**config.mk**
```make
export PLATFORM = asap7
export DESIGN_NAME = addsub_acc
export DESIGN_NICKNAME = d
export VERILOG_FILES = /design/src/rtl/addsub_acc.sv
export SDC_FILE = /design/constraint.sdc
export NUM_CORES = 1
export LEC_CHECK = 0
export ABC_AREA = 1
export BUFFER_PORTS_ARGS = -buffer_cell BUFx2_ASAP7_75t_R
export CAP_MARGIN = 0
export CORE_ASPECT_RATIO = 0.75
export CORE_MARGIN = 1
export CORE_UTILIZATION = 40
export CORNER = TC
export DETAILED_ROUTE_END_ITERATION = 12
export PLACE_DENSITY_LB_ADDON = 0.1
export SLEW_MARGIN = 15
export SYNTH_ARGS = -nofsm -noshare
export SYNTH_HDL_FRONTEND = slang
export SYNTH_SLANG_ARGS = --single-unit
```
**constraint.sdc**
```tcl
# times in ps, capacitances in fF
create_clock -name clk -period 480 [get_ports clk]
set_input_delay 96 -clock clk [delete_from_list [all_inputs] [get_ports clk]]
set_output_delay 96 -clock clk [all_outputs]
set_load 3 [all_outputs]
```
**src/rtl/addsub_acc.sv**
```systemverilog
// Registered add/subtract/accumulate unit with carry/overflow/zero flags and optional signed saturation; latency 1.
// Single output stage: in_ready = !out_valid || out_ready, so it sustains 1 op/cycle and stalls while the consumer holds off.
module addsub_acc #(
    parameter int DW = 8
) (
    input  logic          clk,
    input  logic          reset,
    input  logic          in_valid,
    output logic          in_ready,
    input  logic [DW-1:0] dataa,
    input  logic [DW-1:0] datab,
    input  logic [1:0]    op,
    input  logic          sat_en,
    output logic          out_valid,
    input  logic          out_ready,
    output logic [DW-1:0] result,
    output logic          carry,
    output logic          ovf,
    output logic          zero,
    output logic          ovf_sticky,
    output logic [DW-1:0] acc
);

    localparam logic [1:0] OP_SUB  = 2'b00;
    localparam logic [1:0] OP_ADD  = 2'b01;
    localparam logic [1:0] OP_ACC  = 2'b10;
    localparam logic [1:0] OP_LOAD = 2'b11;

    localparam logic [DW-1:0] POS_MAX = {1'b0, {(DW-1){1'b1}}};
    localparam logic [DW-1:0] NEG_MAX = {1'b1, {(DW-1){1'b0}}};

    logic          accept;
    logic [DW:0]   sum;
    logic          nxt_carry;
    logic          nxt_ovf;
    logic [DW-1:0] nxt_res;
    logic          lhs_neg;

    assign in_ready = !out_valid || out_ready;
    assign accept   = in_valid && in_ready;

    always_comb begin
        sum       = '0;
        nxt_carry = 1'b0;
        nxt_ovf   = 1'b0;
        lhs_neg   = dataa[DW-1];
        case (op)
            OP_SUB: begin
                sum       = {1'b0, dataa} + {1'b0, ~datab} + {{DW{1'b0}}, 1'b1};
                nxt_carry = sum[DW];
                nxt_ovf   = (dataa[DW-1] != datab[DW-1]) && (sum[DW-1] != dataa[DW-1]);
            end
            OP_ADD: begin
                sum       = {1'b0, dataa} + {1'b0, datab};
                nxt_carry = sum[DW];
                nxt_ovf   = (dataa[DW-1] == datab[DW-1]) && (sum[DW-1] != dataa[DW-1]);
            end
            OP_ACC: begin
                sum       = {1'b0, acc} + {1'b0, dataa};
                nxt_carry = sum[DW];
                nxt_ovf   = (acc[DW-1] == dataa[DW-1]) && (sum[DW-1] != acc[DW-1]);
                lhs_neg   = acc[DW-1];
            end
            default: begin
                sum = {1'b0, dataa};
            end
        endcase
        // On overflow the true value's sign is that of the left-hand operand.
        if (sat_en && nxt_ovf)
            nxt_res = lhs_neg ? NEG_MAX : POS_MAX;
        else
            nxt_res = sum[DW-1:0];
    end

    always_ff @(posedge clk or posedge reset) begin
        if (reset) begin
            out_valid  <= 1'b0;
            result     <= '0;
            carry      <= 1'b0;
            ovf        <= 1'b0;
            zero       <= 1'b0;
            ovf_sticky <= 1'b0;
            acc        <= '0;
        end else if (accept) begin
            out_valid <= 1'b1;
            result    <= nxt_res;
            carry     <= nxt_carry;
            ovf       <= nxt_ovf;
            zero      <= (nxt_res == '0);
            if (op == OP_LOAD) begin
                acc        <= dataa;
                ovf_sticky <= 1'b0;
            end else begin
                ovf_sticky <= ovf_sticky | nxt_ovf;
                if (op == OP_ACC)
                    acc <= nxt_res;
            end
        end else if (out_ready) begin
            out_valid <= 1'b0;
        end
    end

endmodule

```
==> metrics.md, run 1 <==
| Metric | Value |
|---|---|
| GRT Util Overall | `0.0734` |
| CTS tree | `built` |
| GR M2 Demand/Resource | `0.195` |
| Core Rows | `32` |
| Crit Path Category | `flop to flop` |
| # resized after CTS | `0` |
| Post-DR wirelength/cell | `about 1.8 um` |
| Clock tree sinks | `21` |
| Fin Clk Skew | `3.16 ps` |
| Highest achievable clock rate | `approximately 2.6 GHz` |
| Final setup fails | `0` |
| DRC errors left | `0` |
| CP arrival | `421 ps` |
| Slew at the pin closest to its max-slew limit | `between 150 and 200 ps` |
| Fraction of synthesized cell area taken by the top area cell type | `0.185` |
| Final RePlAce weighted congestion | `approximately 0.55` |
| Layout filler cell count | `between 600 and 700` |
| Clk root buf | `BUFx4` |
| Final TNS setup | `0 ps` |
| Global-route M4 utilization | `0.0223` |
| Number of pins with negative max-slew slack in the final report | `0` |
| Sequential fraction of design power | `0.246` |
| Lkg Pwr | `between 30 and 40 nW` |
| Worst min-delay path class | `flop to flop` |
| Inserted Clock Buffers | `3` |
| Clock network latency to the later pin of the worst-skew pair | `~54 ps` |
| Vias post-DR | `3124` |
| Die area | `between 150 and 200 um^2` |
| Relative slew slack | `0.430` |
| GR Overflow Total | `0` |
| Max-capacitance violation count | `0` |
| Minimum clock period after layout | `380 ps` |
| Via-per-instance ratio | `about 6.5` |
| Synth Flop Type | `DFFASRHQNx1` |
| Top area cells in the synthesized netlist | `DFFASRHQNx1 18%, NOR2x1 11%, AOI21x1 10%, NAND2x1 8.1%, OAI21x1 7.0%` |
| Final Hold Viols | `0` |
| Detailed-placement wirelength estimate | `762 um` |
| Number of I/O port buffers | `44` |
| Number of iterations in the first detailed-routing pass | `2` |
| Result of the run | `completed` |
| Clock buffer depth | `2` |
| P_int | `~0.00016 W` |
| Grt peak-use layer | `M2` |
| Die outline height | `~11 um` |
| Synth Register Bits | `21` |
| Number of hold buffers added after CTS | `0` |
| Sw Share | `0.479` |
| Syn Inst Count | `363` |
| Post-synthesis cell type with the largest combined area | `DFFASRHQNx1` |
| Count of antenna-violating nets left after detailed routing | `0` |
| Combinational share of power | `0.630` |
| Initial Utilization | `0.418` |
| GR Layer Usage M3 | `0.130` |
| H-tree Lvls | `1` |
| Number of top-level pins | `45` |
| Power density relative to cell area | `~6300 nW/um^2` |
| Wire length of the first global-routing pass | `about 1.4 mm` |
| Layout-stage area growth over the synthesis result | `11.8%` |
| Chip Width | `14.0 um` |
| Area of the core | `slightly above 100 um^2` |
| Endpoint type of the worst setup path | `flop` |
| Via count of the first global-routing pass | `between 2000 and 3000` |
| Switch Pwr | `between 0.0001 and 0.00015 W` |
| Number of buffers added for setup after CTS | `0` |
| Largest net degree at the start of global routing | `22` |
| Startpoint class of the critical path | `flop` |
| Number of DRC violations after detailed-routing iteration 0 | `56` |
| Clk slew on worst S/H paths | `25 ps` |
| Maximum vdd drop | `0.00164 V` |
| Proportion of power drawn by the clock network | `0.123` |
| Unrepaired setup endpoints after global routing | `no` |
| Synth unique cells | `40` |
| Portion of the post-synthesis area used by sequential elements | `0.185` |
| Net count, final | `roughly 450` |
| YS warnings | `1` |
| Share of synthesized flip-flops with an asynchronous set or reset | `1.00` |
| Crit path required time | `between 500 and 600 ps` |
| # diodes | `0` |
| Synthesized area per cell | `0.119 um^2` |
| Maximum fanout count along the critical path | `8` |
| Final cycle utilization of the critical path | `0.792` |
| Post-synthesis instance area | `about 43 um^2` |
| Total power draw | `between 0.0003 and 0.0004 W` |
| Share of cells above drive strength 1 | `0.286` |
| Routed Wire Length | `a little under 900 um` |
[power groups by stage]
stage	combinational [W]	sequential (W)	clock, W
2_1_floorplan	0.000162	0.0000744	0
3_3_place_gp	0.000192	0.0000763	0
3_5_place_dp	0.000192	0.0000764	0
4_1_cts	0.000193	0.0000750	0.0000381
5_1_grt	0.000202	0.0000758	0.0000394
6_report	0.000191	0.0000748	0.0000373
[synthesized netlist by cell type (3+ instances only)]
cell type	count
NAND2x2	11
AOI22x1	4
INVx1	45
INVx3	3
OAI22x1	3
NOR2x2	3
XNOR2x1	3
NAND2x1	40
FAx1	4
AND3x1	6
XNOR2x2	6
XOR2x2	16
AOI211x1	3
BUFx2	7
BUFx6f	4
DFFASRHQNx1	21
OAI21x1	26
AO21x1	16
AOI21x1	38
NAND3x1	7
NOR2x1	53
INVx2	5
AND2x2	10
OA21x2	9
[routing by layer]
layer	wire length, um	part of all wire	vias up
M7	0	0	-
M6	0	0	0
M5	18	0.020	0
M4	65	0.073	26
M3	391	0.44	125
M2	414	0.47	1731
M1	-	-	1242
[critical path, stage by stage (launching register included)]
cell	delay (ps)
DFFASRHQNx1	88
XNOR2x1	39
NAND2x1	24
OAI21x1	21
INVx1	27
NAND3x1	16
AOI21x1	15
NOR2x1	17
AOI21x1	23
NAND2x2	26
AND2x4	29
NAND2x2	11
OA21x2	25
[cells in the final DEF, fill, tap and decap left out, drive strengths merged, types with 3 or more instances in the layout]
cell / Yosys / layout
XNOR2: 9 / 9
OAI22: 3 / 3
AND2: 11 / 11
OAI21: 26 / 26
XOR2: 16 / 16
OA21: 9 / 9
NOR2: 56 / 56
DFFASRHQN: 21 / 21
AOI211: 3 / 3
BUF: 14 / 50
AO21: 16 / 16
FA: 4 / 4
AOI21: 38 / 38
TIEHI: 1 / 21
AOI22: 4 / 4
NAND2: 51 / 51
INV: 55 / 55
NAND3: 7 / 7
AND3: 6 / 6
[metrics by stage]
stage          area, um^2  instances  utilization  setup WS, ps  hold slack (ps)
4_1_cts              48.1        483        0.467          98.6             57.5
3_3_place_gp         47.6        479        0.462          47.1             56.9
6_report             48.1        483        0.467          99.7             56.4
5_1_grt              48.1        483        0.467          81.5             58.3
2_1_floorplan        43.9        383            -          75.3             55.0
3_5_place_dp         47.6        479        0.462          42.8             58.3
[state kept, by name, summed over array words and instances, names as in the netlist]
register and count:
acc 8, zero 1, result 8, ovf 1, ovf_sticky 1, out_valid 1, carry 1
[area by class of cell]
cell class / count / area, um^2 / share of cell area
timing repair buffer: 46 / 3.38 / 0.0703
tap: 64 / 1.87 / 0.0388
inverter: 55 / 2.76 / 0.0572
tie: 21 / 0.919 / 0.0191
sequential: 21 / 7.96 / 0.165
multi-input combinational: 272 / 30.7 / 0.639
clock buffer: 4 / 0.510 / 0.0106
[worst paths after layout]
kind / start / cells past startpoint / to / slack, ps
min reg2reg: ovf / 1 / ovf / 56
max: acc[5] / 12 / result[2] / 100
max reg2reg: acc[5] / 12 / result[2] / 100
min: ovf / 1 / ovf / 56
max in group asynchronous: reset / 2 / result[7] / 365
min in group asynchronous: reset / 2 / acc[1] / 80
[kinds of logic after synthesis]
kind of cell             Yosys count  share of synthesized area
AO/OA/AOI/OAI                    107                      0.291
adder cells (fa/ha/maj)            4                     0.0190
flip-flops                        21                      0.185
other                              1                    0.00102
AND/OR/NAND/NOR                  136                      0.310
XOR/XNOR                          25                     0.0941
buffers and inverters             69                      0.100
No activity file was read; power rests on OpenSTA's default activity.
==> run 2: changes to the inputs <==
==> constraint.sdc (replaced) <==
# times in ps, capacitances in fF
create_clock -name clk -period 330 [get_ports clk]
set_input_delay 66 -clock clk [delete_from_list [all_inputs] [get_ports clk]]
set_output_delay 66 -clock clk [all_outputs]
set_load 3 [all_outputs]
==> metrics.md, run 2 (same netlist as run 1, synthesis figures left out) <==
| Metric | Value |
|---|---|
| Result of the run | `finished, violations left (was completed)` |
| Violations in the final reports | `negative setup slack` |
| Combinational share of power | `0.708 (was 0.630)` |
| Slew at the pin closest to its max-slew limit | `184 ps (was 182 ps)` |
| Number of I/O port buffers | `44 (unchanged)` |
| Worst setup timing slack at the placement stage | `-48.2 ps (was 42.8 ps)` |
| Core Rows | `32 (unchanged)` |
| Relative slew slack | `0.426 (was 0.430)` |
| Biggest registers after layout | `acc: 8 flops, result: 8 flops (unchanged)` |
| Crit Path Category | `flop to flop (unchanged)` |
| Highest achievable clock rate | `2.88 GHz (was 2.63 GHz)` |
| Via-per-instance ratio | `6.07 (was 6.47)` |
| Worst hold start | `in_valid (was ovf)` |
| Detailed-placement wirelength estimate | `824 um (was 762 um)` |
| Count of antenna-violating nets left after detailed routing | `0 (unchanged)` |
| Number of top-level pins | `45 (unchanged)` |
| Inserted Clock Buffers | `3 (unchanged)` |
| Clock network latency to the later pin of the worst-skew pair | `53 ps (was 54 ps)` |
| Via count of the first global-routing pass | `3290 (was 2919)` |
| Clk root buf | `BUFx4 (unchanged)` |
| GRT Util Overall | `0.0770 (was 0.0734)` |
| Proportion of power drawn by the clock network | `0.086 (was 0.123)` |
| Final setup fails | `17 (was 0)` |
| CTS tree | `built (unchanged)` |
| Startpoint class of the critical path | `flop (unchanged)` |
| End point of the most critical hold path | `out_valid (was ovf)` |
| Clock buffer depth | `2 (unchanged)` |
| P_int | `0.000272 W (was 0.000158 W)` |
| Layout-stage area growth over the synthesis result | `31.0% (was 11.8%)` |
| Number of DRC violations after detailed-routing iteration 0 | `20 (was 56)` |
| Power density relative to cell area | `8800 nW/um^2 (was 6300 nW/um^2)` |
| Initial Utilization | `0.418 (unchanged)` |
| Fin cells | `573 (was 483)` |
| Routed wl M4 | `60 um (was 65 um)` |
| Vias post-DR | `3480 (was 3124)` |
| Endpoint type of the worst setup path | `flop (unchanged)` |
| Wire length of the first global-routing pass | `1.52 mm (was 1.44 mm)` |
| Chip Width | `14.0 um (unchanged)` |
| Final Hold Viols | `0 (unchanged)` |
| Area of the core | `103 um^2 (unchanged)` |
| Largest net degree at the start of global routing | `22 (unchanged)` |
| Sequential fraction of design power | `0.206 (was 0.246)` |
| PnR worst setup slack | `-17.6 ps (was 99.7 ps)` |
| Final cycle utilization of the critical path | `1.05 (was 0.792)` |
| Die area | `154 um^2 (unchanged)` |
| Crit path required time | `368 ps (was 520 ps)` |
| H-tree Lvls | `1 (unchanged)` |
| Reg2Reg Launch Point | `acc[5] (unchanged)` |
| Post-route M2 wirelength | `417 um (was 414 um)` |
| GR Overflow Total | `0 (unchanged)` |
| Sequential cell area | `7.96 um^2 (unchanged)` |
| Max-capacitance violation count | `0 (unchanged)` |
| Length of routed M3 wiring | `433 um (was 391 um)` |
| Unrepaired setup endpoints after global routing | `yes (was no)` |
| WHS Path Cells | `2 (was 1)` |
| Number of cells traversed by the worst register-to-register path | `13 (was 12)` |
| Most common cell after layout, fill and taps aside | `BUFx3 (was NOR2x1)` |
| Post-DR wirelength/cell | `1.63 um (was 1.84 um)` |
| Critical register-to-register path endpoint | `acc[2] (was result[2])` |
| Lkg Pwr | `42.7 nW (was 31.3 nW)` |
| Final RePlAce weighted congestion | `0.545 (was 0.550)` |
| Sw Share | `0.452 (was 0.479)` |
| Clock tree sinks | `21 (unchanged)` |
| Worst min-delay path class | `input port to flop (was flop to flop)` |
| Routed Wire Length | `936 um (was 889 um)` |
| Number of pins with negative max-slew slack in the final report | `0 (unchanged)` |
| Area of the multi-input gates | `30.8 um^2 (was 30.7 um^2)` |
| Fin Clk Skew | `2.98 ps (was 3.16 ps)` |
| R2r setup slk | `-18 ps (was 100 ps)` |
| Clk slew on worst S/H paths | `22 ps (was 25 ps)` |
| Number of placed cells counting well taps | `562 (was 479)` |
| Number of iterations in the first detailed-routing pass | `3 (was 2)` |
| Commonest non-fill, non-tap cells in the layout | `84 x BUFx3, 53 x NOR2x1, 45 x BUFx2, 44 x INVx1, 39 x NAND2x1 (was 53 x NOR2x1, 45 x INVx1, 44 x BUFx2, 40 x NAND2x1, 38 x AOI21x1)` |
| Share of cells above drive strength 1 | `0.417 (was 0.286)` |
| Number of hold buffers added after CTS | `0 (unchanged)` |
| Switch Pwr | `0.000224 W (was 0.000145 W)` |
| Maximum vdd drop | `0.00233 V (was 0.00164 V)` |
| Net count, final | `537 (was 447)` |
| CP arrival | `385 ps (was 421 ps)` |
| DRC errors left | `0 (unchanged)` |
| Die outline height | `11.0 um (unchanged)` |
| Worst setup startpoint | `acc[5] (unchanged)` |
| Minimum clock period after layout | `348 ps (was 380 ps)` |
| Layout filler cell count | `605 (was 613)` |
| # diodes | `0 (unchanged)` |
| Maximum fanout count along the critical path | `3 (was 8)` |
-- run 2: cell types whose count changed in the layout (fill, tap and decap cells not counted), sizes merged --
cell,delta
BUF,+90
-- run 2: stage by stage --
stage               setup TNS [ps]  hold WS, ps  power, W   util  instance area, um^2
floorplan                     -410         55.0  0.000345      -                 44.3
global placement              -644         57.1  0.000446  0.536                 55.3
detailed placement            -691         58.1  0.000447  0.536                 55.3
CTS                           -220         31.9  0.000500  0.547                 56.4
global route                  -437         30.4  0.000518  0.547                 56.4
finish                        -216         33.1  0.000497  0.547                 56.4
-- run 2: power by group through the flow --
stage | sequential [W] | combinational (W) | clock (W)
after floorplan | 0.000108 | 0.000237 | 0
after global placement | 0.000105 | 0.000341 | 0
after detailed placement | 0.000105 | 0.000342 | 0
after CTS | 0.000103 | 0.000354 | 0.0000439
after global routing | 0.000104 | 0.000368 | 0.0000466
final | 0.000102 | 0.000351 | 0.0000428
-- run 2: how the worst max path moves through the flow --
stage | endpoint | depth (start not counted) | slack (ps)
3_3_place_gp | result[7] | 14 | -44
4_1_cts | result[2] | 14 | -17
6_report | acc[2] | 13 | -18
2_1_floorplan | acc[7] | 13 | -37
3_5_place_dp | zero | 14 | -48
5_1_grt | zero | 14 | -33
-- run 2: area by class of cell --
type                    count  area share
clock buffers               4     0.00672
inverters                  55      0.0491
multi-input cells         272       0.546
flip-flops and latches     21       0.141
well taps                  64      0.0331
tie cells                  21      0.0163
repair buffers            136       0.208
-- run 2: repair_timing --
item,CTS,global route
resized for setup,2,0
setup buffers,7,0
pin swaps,19,5
endpoints found under the setup margin,17,17
-- run 2: per-layer routing --
metal	part of all wire	GRT usage	up-vias
M1	-	-	1420
M2	0.45	0.190	1922
M3	0.46	0.147	112
M4	0.064	0.0230	26
M5	0.026	0.0152	0
M6	0	0	0
M7	0	0	-
-- run 2: worst max-delay path, cell delays in order (launching register included) --
cell,delay (ps)
DFFASRHQNx1,76
XNOR2x1,32
NAND2x1,23
NOR2x1,24
NAND2x2,19
BUFx6f,21
AOI21x1,10
OAI21x1,15
NAND2x1,13
OAI21x1,23
NAND2x1,15
AND2x4,24
NAND2x1,12
OA21x2,24
==> run 3: changes to the inputs <==
--- a/config.mk
+++ b/config.mk
@@ -12,8 +12,10 @@
 export CORE_MARGIN = 1
 export CORE_UTILIZATION = 40
 export CORNER = TC
+export CTS_CLUSTER_DIAMETER = 15
 export DETAILED_ROUTE_END_ITERATION = 12
 export PLACE_DENSITY_LB_ADDON = 0.1
+export SKIP_LAST_GASP = 1
 export SLEW_MARGIN = 15
 export SYNTH_ARGS = -nofsm -noshare
 export SYNTH_HDL_FRONTEND = slang
==> constraint.sdc (replaced) <==
# times in ps, capacitances in fF
create_clock -name clk -period 420 [get_ports clk]
set_input_delay 84 -clock clk [delete_from_list [all_inputs] [get_ports clk]]
set_output_delay 84 -clock clk [all_outputs]
set_load 3 [all_outputs]
==> metrics.md, run 3 (same netlist as run 1, synthesis figures left out) <==
| Metric | Value |
|---|---|
| Biggest registers after layout | `acc: 8 flops, result: 8 flops (unchanged)` |
| Net count, final | `457 (was 537)` |
| CTS tree | `built (unchanged)` |
| Clock network latency to the later pin of the worst-skew pair | `53 ps (about the same)` |
| Startpoint class of the critical path | `flop (unchanged)` |
| CP arrival | `410 ps (was 385 ps)` |
| Detailed-placement wirelength estimate | `776 um (was 824 um)` |
| Unrepaired setup endpoints after global routing | `no (was yes)` |
| Final cycle utilization of the critical path | `0.896 (was 1.05)` |
| Number of pins with negative max-slew slack in the final report | `0 (unchanged)` |
| Post-route M2 wirelength | `417 um (unchanged)` |
| Highest achievable clock rate | `2.66 GHz (was 2.88 GHz)` |
| Layout filler cell count | `575 (was 605)` |
| Via count of the first global-routing pass | `2926 (was 3290)` |
| Total power draw | `0.000349 W (was 0.000497 W)` |
| Maximum vdd drop | `0.00208 V (was 0.00233 V)` |
| Slew at the pin closest to its max-slew limit | `183 ps (was 184 ps)` |
| Number of hold buffers added after CTS | `0 (unchanged)` |
| Worst min-delay path class | `input port to flop (unchanged)` |
| Area of the multi-input gates | `30.7 um^2 (was 30.8 um^2)` |
| Die outline height | `11.0 um (unchanged)` |
| Number of placed cells counting well taps | `489 (was 562)` |
| Maximum fanout count along the critical path | `6 (was 3)` |
| Lkg Pwr | `32.5 nW (was 42.7 nW)` |
| Clk slew on worst S/H paths | `24 ps (was 22 ps)` |
| Final RePlAce weighted congestion | `0.557 (was 0.545)` |
| # diodes | `0 (unchanged)` |
| GR Overflow Total | `0 (unchanged)` |
| Core Rows | `32 (unchanged)` |
| Wire length of the first global-routing pass | `1.45 mm (was 1.52 mm)` |
| Most common cell after layout, fill and taps aside | `NOR2x1 (was BUFx3)` |
| Fin cells | `493 (was 573)` |
| Power density relative to cell area | `7120 nW/um^2 (was 8800 nW/um^2)` |
| Endpoint type of the worst setup path | `flop (unchanged)` |
| Sequential cell area | `7.96 um^2 (unchanged)` |
| Vias post-DR | `3192 (was 3480)` |
| Commonest non-fill, non-tap cells in the layout | `53 x NOR2x1, 45 x INVx1, 44 x BUFx2, 40 x NAND2x1, 38 x AOI21x1 (was 84 x BUFx3, 53 x NOR2x1, 45 x BUFx2, 44 x INVx1, 39 x NAND2x1)` |
| Initial Utilization | `0.418 (unchanged)` |
| Number of I/O port buffers | `44 (unchanged)` |
| # resized after CTS | `0 (was 2)` |
| Length of routed M3 wiring | `400 um (was 433 um)` |
| Number of buffers added for setup after CTS | `0 (was 7)` |
| Final Hold Viols | `0 (unchanged)` |
| Chip Width | `14.0 um (unchanged)` |
| Worst setup timing slack at the placement stage | `8.81 ps (was -48.2 ps)` |
| Clock buffer depth | `2 (unchanged)` |
| Fin Clk Skew | `3.24 ps (was 2.98 ps)` |
| Crit Path Category | `flop to flop (unchanged)` |
| Inserted Clock Buffers | `3 (unchanged)` |
| Die area | `154 um^2 (unchanged)` |
| Max-capacitance violation count | `0 (unchanged)` |
| Crit path required time | `454 ps (was 368 ps)` |
| H-tree Lvls | `1 (unchanged)` |
| Largest net degree at the start of global routing | `22 (unchanged)` |
| Relative slew slack | `0.427 (was 0.426)` |
| Final setup fails | `0 (was 17)` |
| Number of iterations in the first detailed-routing pass | `4 (was 3)` |
| Routed Wire Length | `899 um (was 936 um)` |
| PnR worst setup slack | `43.8 ps (was -17.6 ps)` |
| Layout-stage area growth over the synthesis result | `13.8% (was 31.0%)` |
| Clk root buf | `BUFx4 (unchanged)` |
| Routed wl M4 | `58 um (was 60 um)` |
| Share of cells above drive strength 1 | `0.303 (was 0.417)` |
| Count of antenna-violating nets left after detailed routing | `0 (unchanged)` |
| Area of the core | `103 um^2 (unchanged)` |
| Final design utilization | `0.475 (was 0.547)` |
| DRC errors left | `0 (unchanged)` |
| GRT Util Overall | `0.0736 (was 0.0770)` |
| Number of DRC violations after detailed-routing iteration 0 | `58 (was 20)` |
| Via-per-instance ratio | `6.47 (was 6.07)` |
| Number of top-level pins | `45 (unchanged)` |
| Final TNS setup | `0 ps (was -216 ps)` |
| Clock tree sinks | `21 (unchanged)` |
| Minimum clock period after layout | `376 ps (was 348 ps)` |
| Post-DR wirelength/cell | `1.82 um (was 1.63 um)` |
| Result of the run | `completed (was finished, violations left)` |
run 3: stage by stage:
step           hold slack, ps  instance area, um^2
3_3_place_gp             56.8                 48.5
5_1_grt                  48.0                 49.0
6_report                 49.6                 49.0
2_1_floorplan            55.0                 43.9
4_1_cts                  49.0                 49.0
3_5_place_dp             57.5                 48.5
run 3: worst max-delay path, stage by stage (launching register included):
cell         delay, ps
DFFASRHQNx1         89
XNOR2x1             40
NAND2x1             23
OAI21x1             21
INVx1               27
NAND3x1             15
AOI21x1             14
NOR2x1              16
AOI21x1             23
NAND2x2             24
BUFx3               27
OA21x2              21
AOI21x1             12
run 3: per-layer routing:
metal	vias up	GRT usage	share of wire
M4	25	0.0215	0.065
M6	0	0	0
M7	-	0	0
M1	1261	-	-
M5	0	0.0117	0.023
M2	1777	0.194	0.46
M3	129	0.132	0.44
run 3: cell type report:
type                    count  share of cell area
clock buffers               4              0.0104
inverters                  55              0.0562
multi-input cells         272               0.627
flip-flops and latches     21               0.162
well taps                  64              0.0381
tie cells                  21              0.0187
repair buffers             56              0.0869
run 3: power breakdown:
part,internal (W),switching [W]
registers,0.0000703,0.0000153
clock network,0.0000229,0.0000188
logic,0.0000896,0.000132
run 3: path summary, 6_finish.rpt:
| path | start | to | slack, ps | depth (start not counted) |
|---|---|---|---|---|
| min reg2reg | ovf | ovf | 56 | 1 |
| max reg2reg | acc[5] | acc[1] | 44 | 12 |
| max in group asynchronous | reset | result[6] | 316 | 2 |
| max | acc[5] | acc[1] | 44 | 12 |
| min in group asynchronous | reset | result[0] | 70 | 2 |
| min | in_valid | out_valid | 50 | 2 |
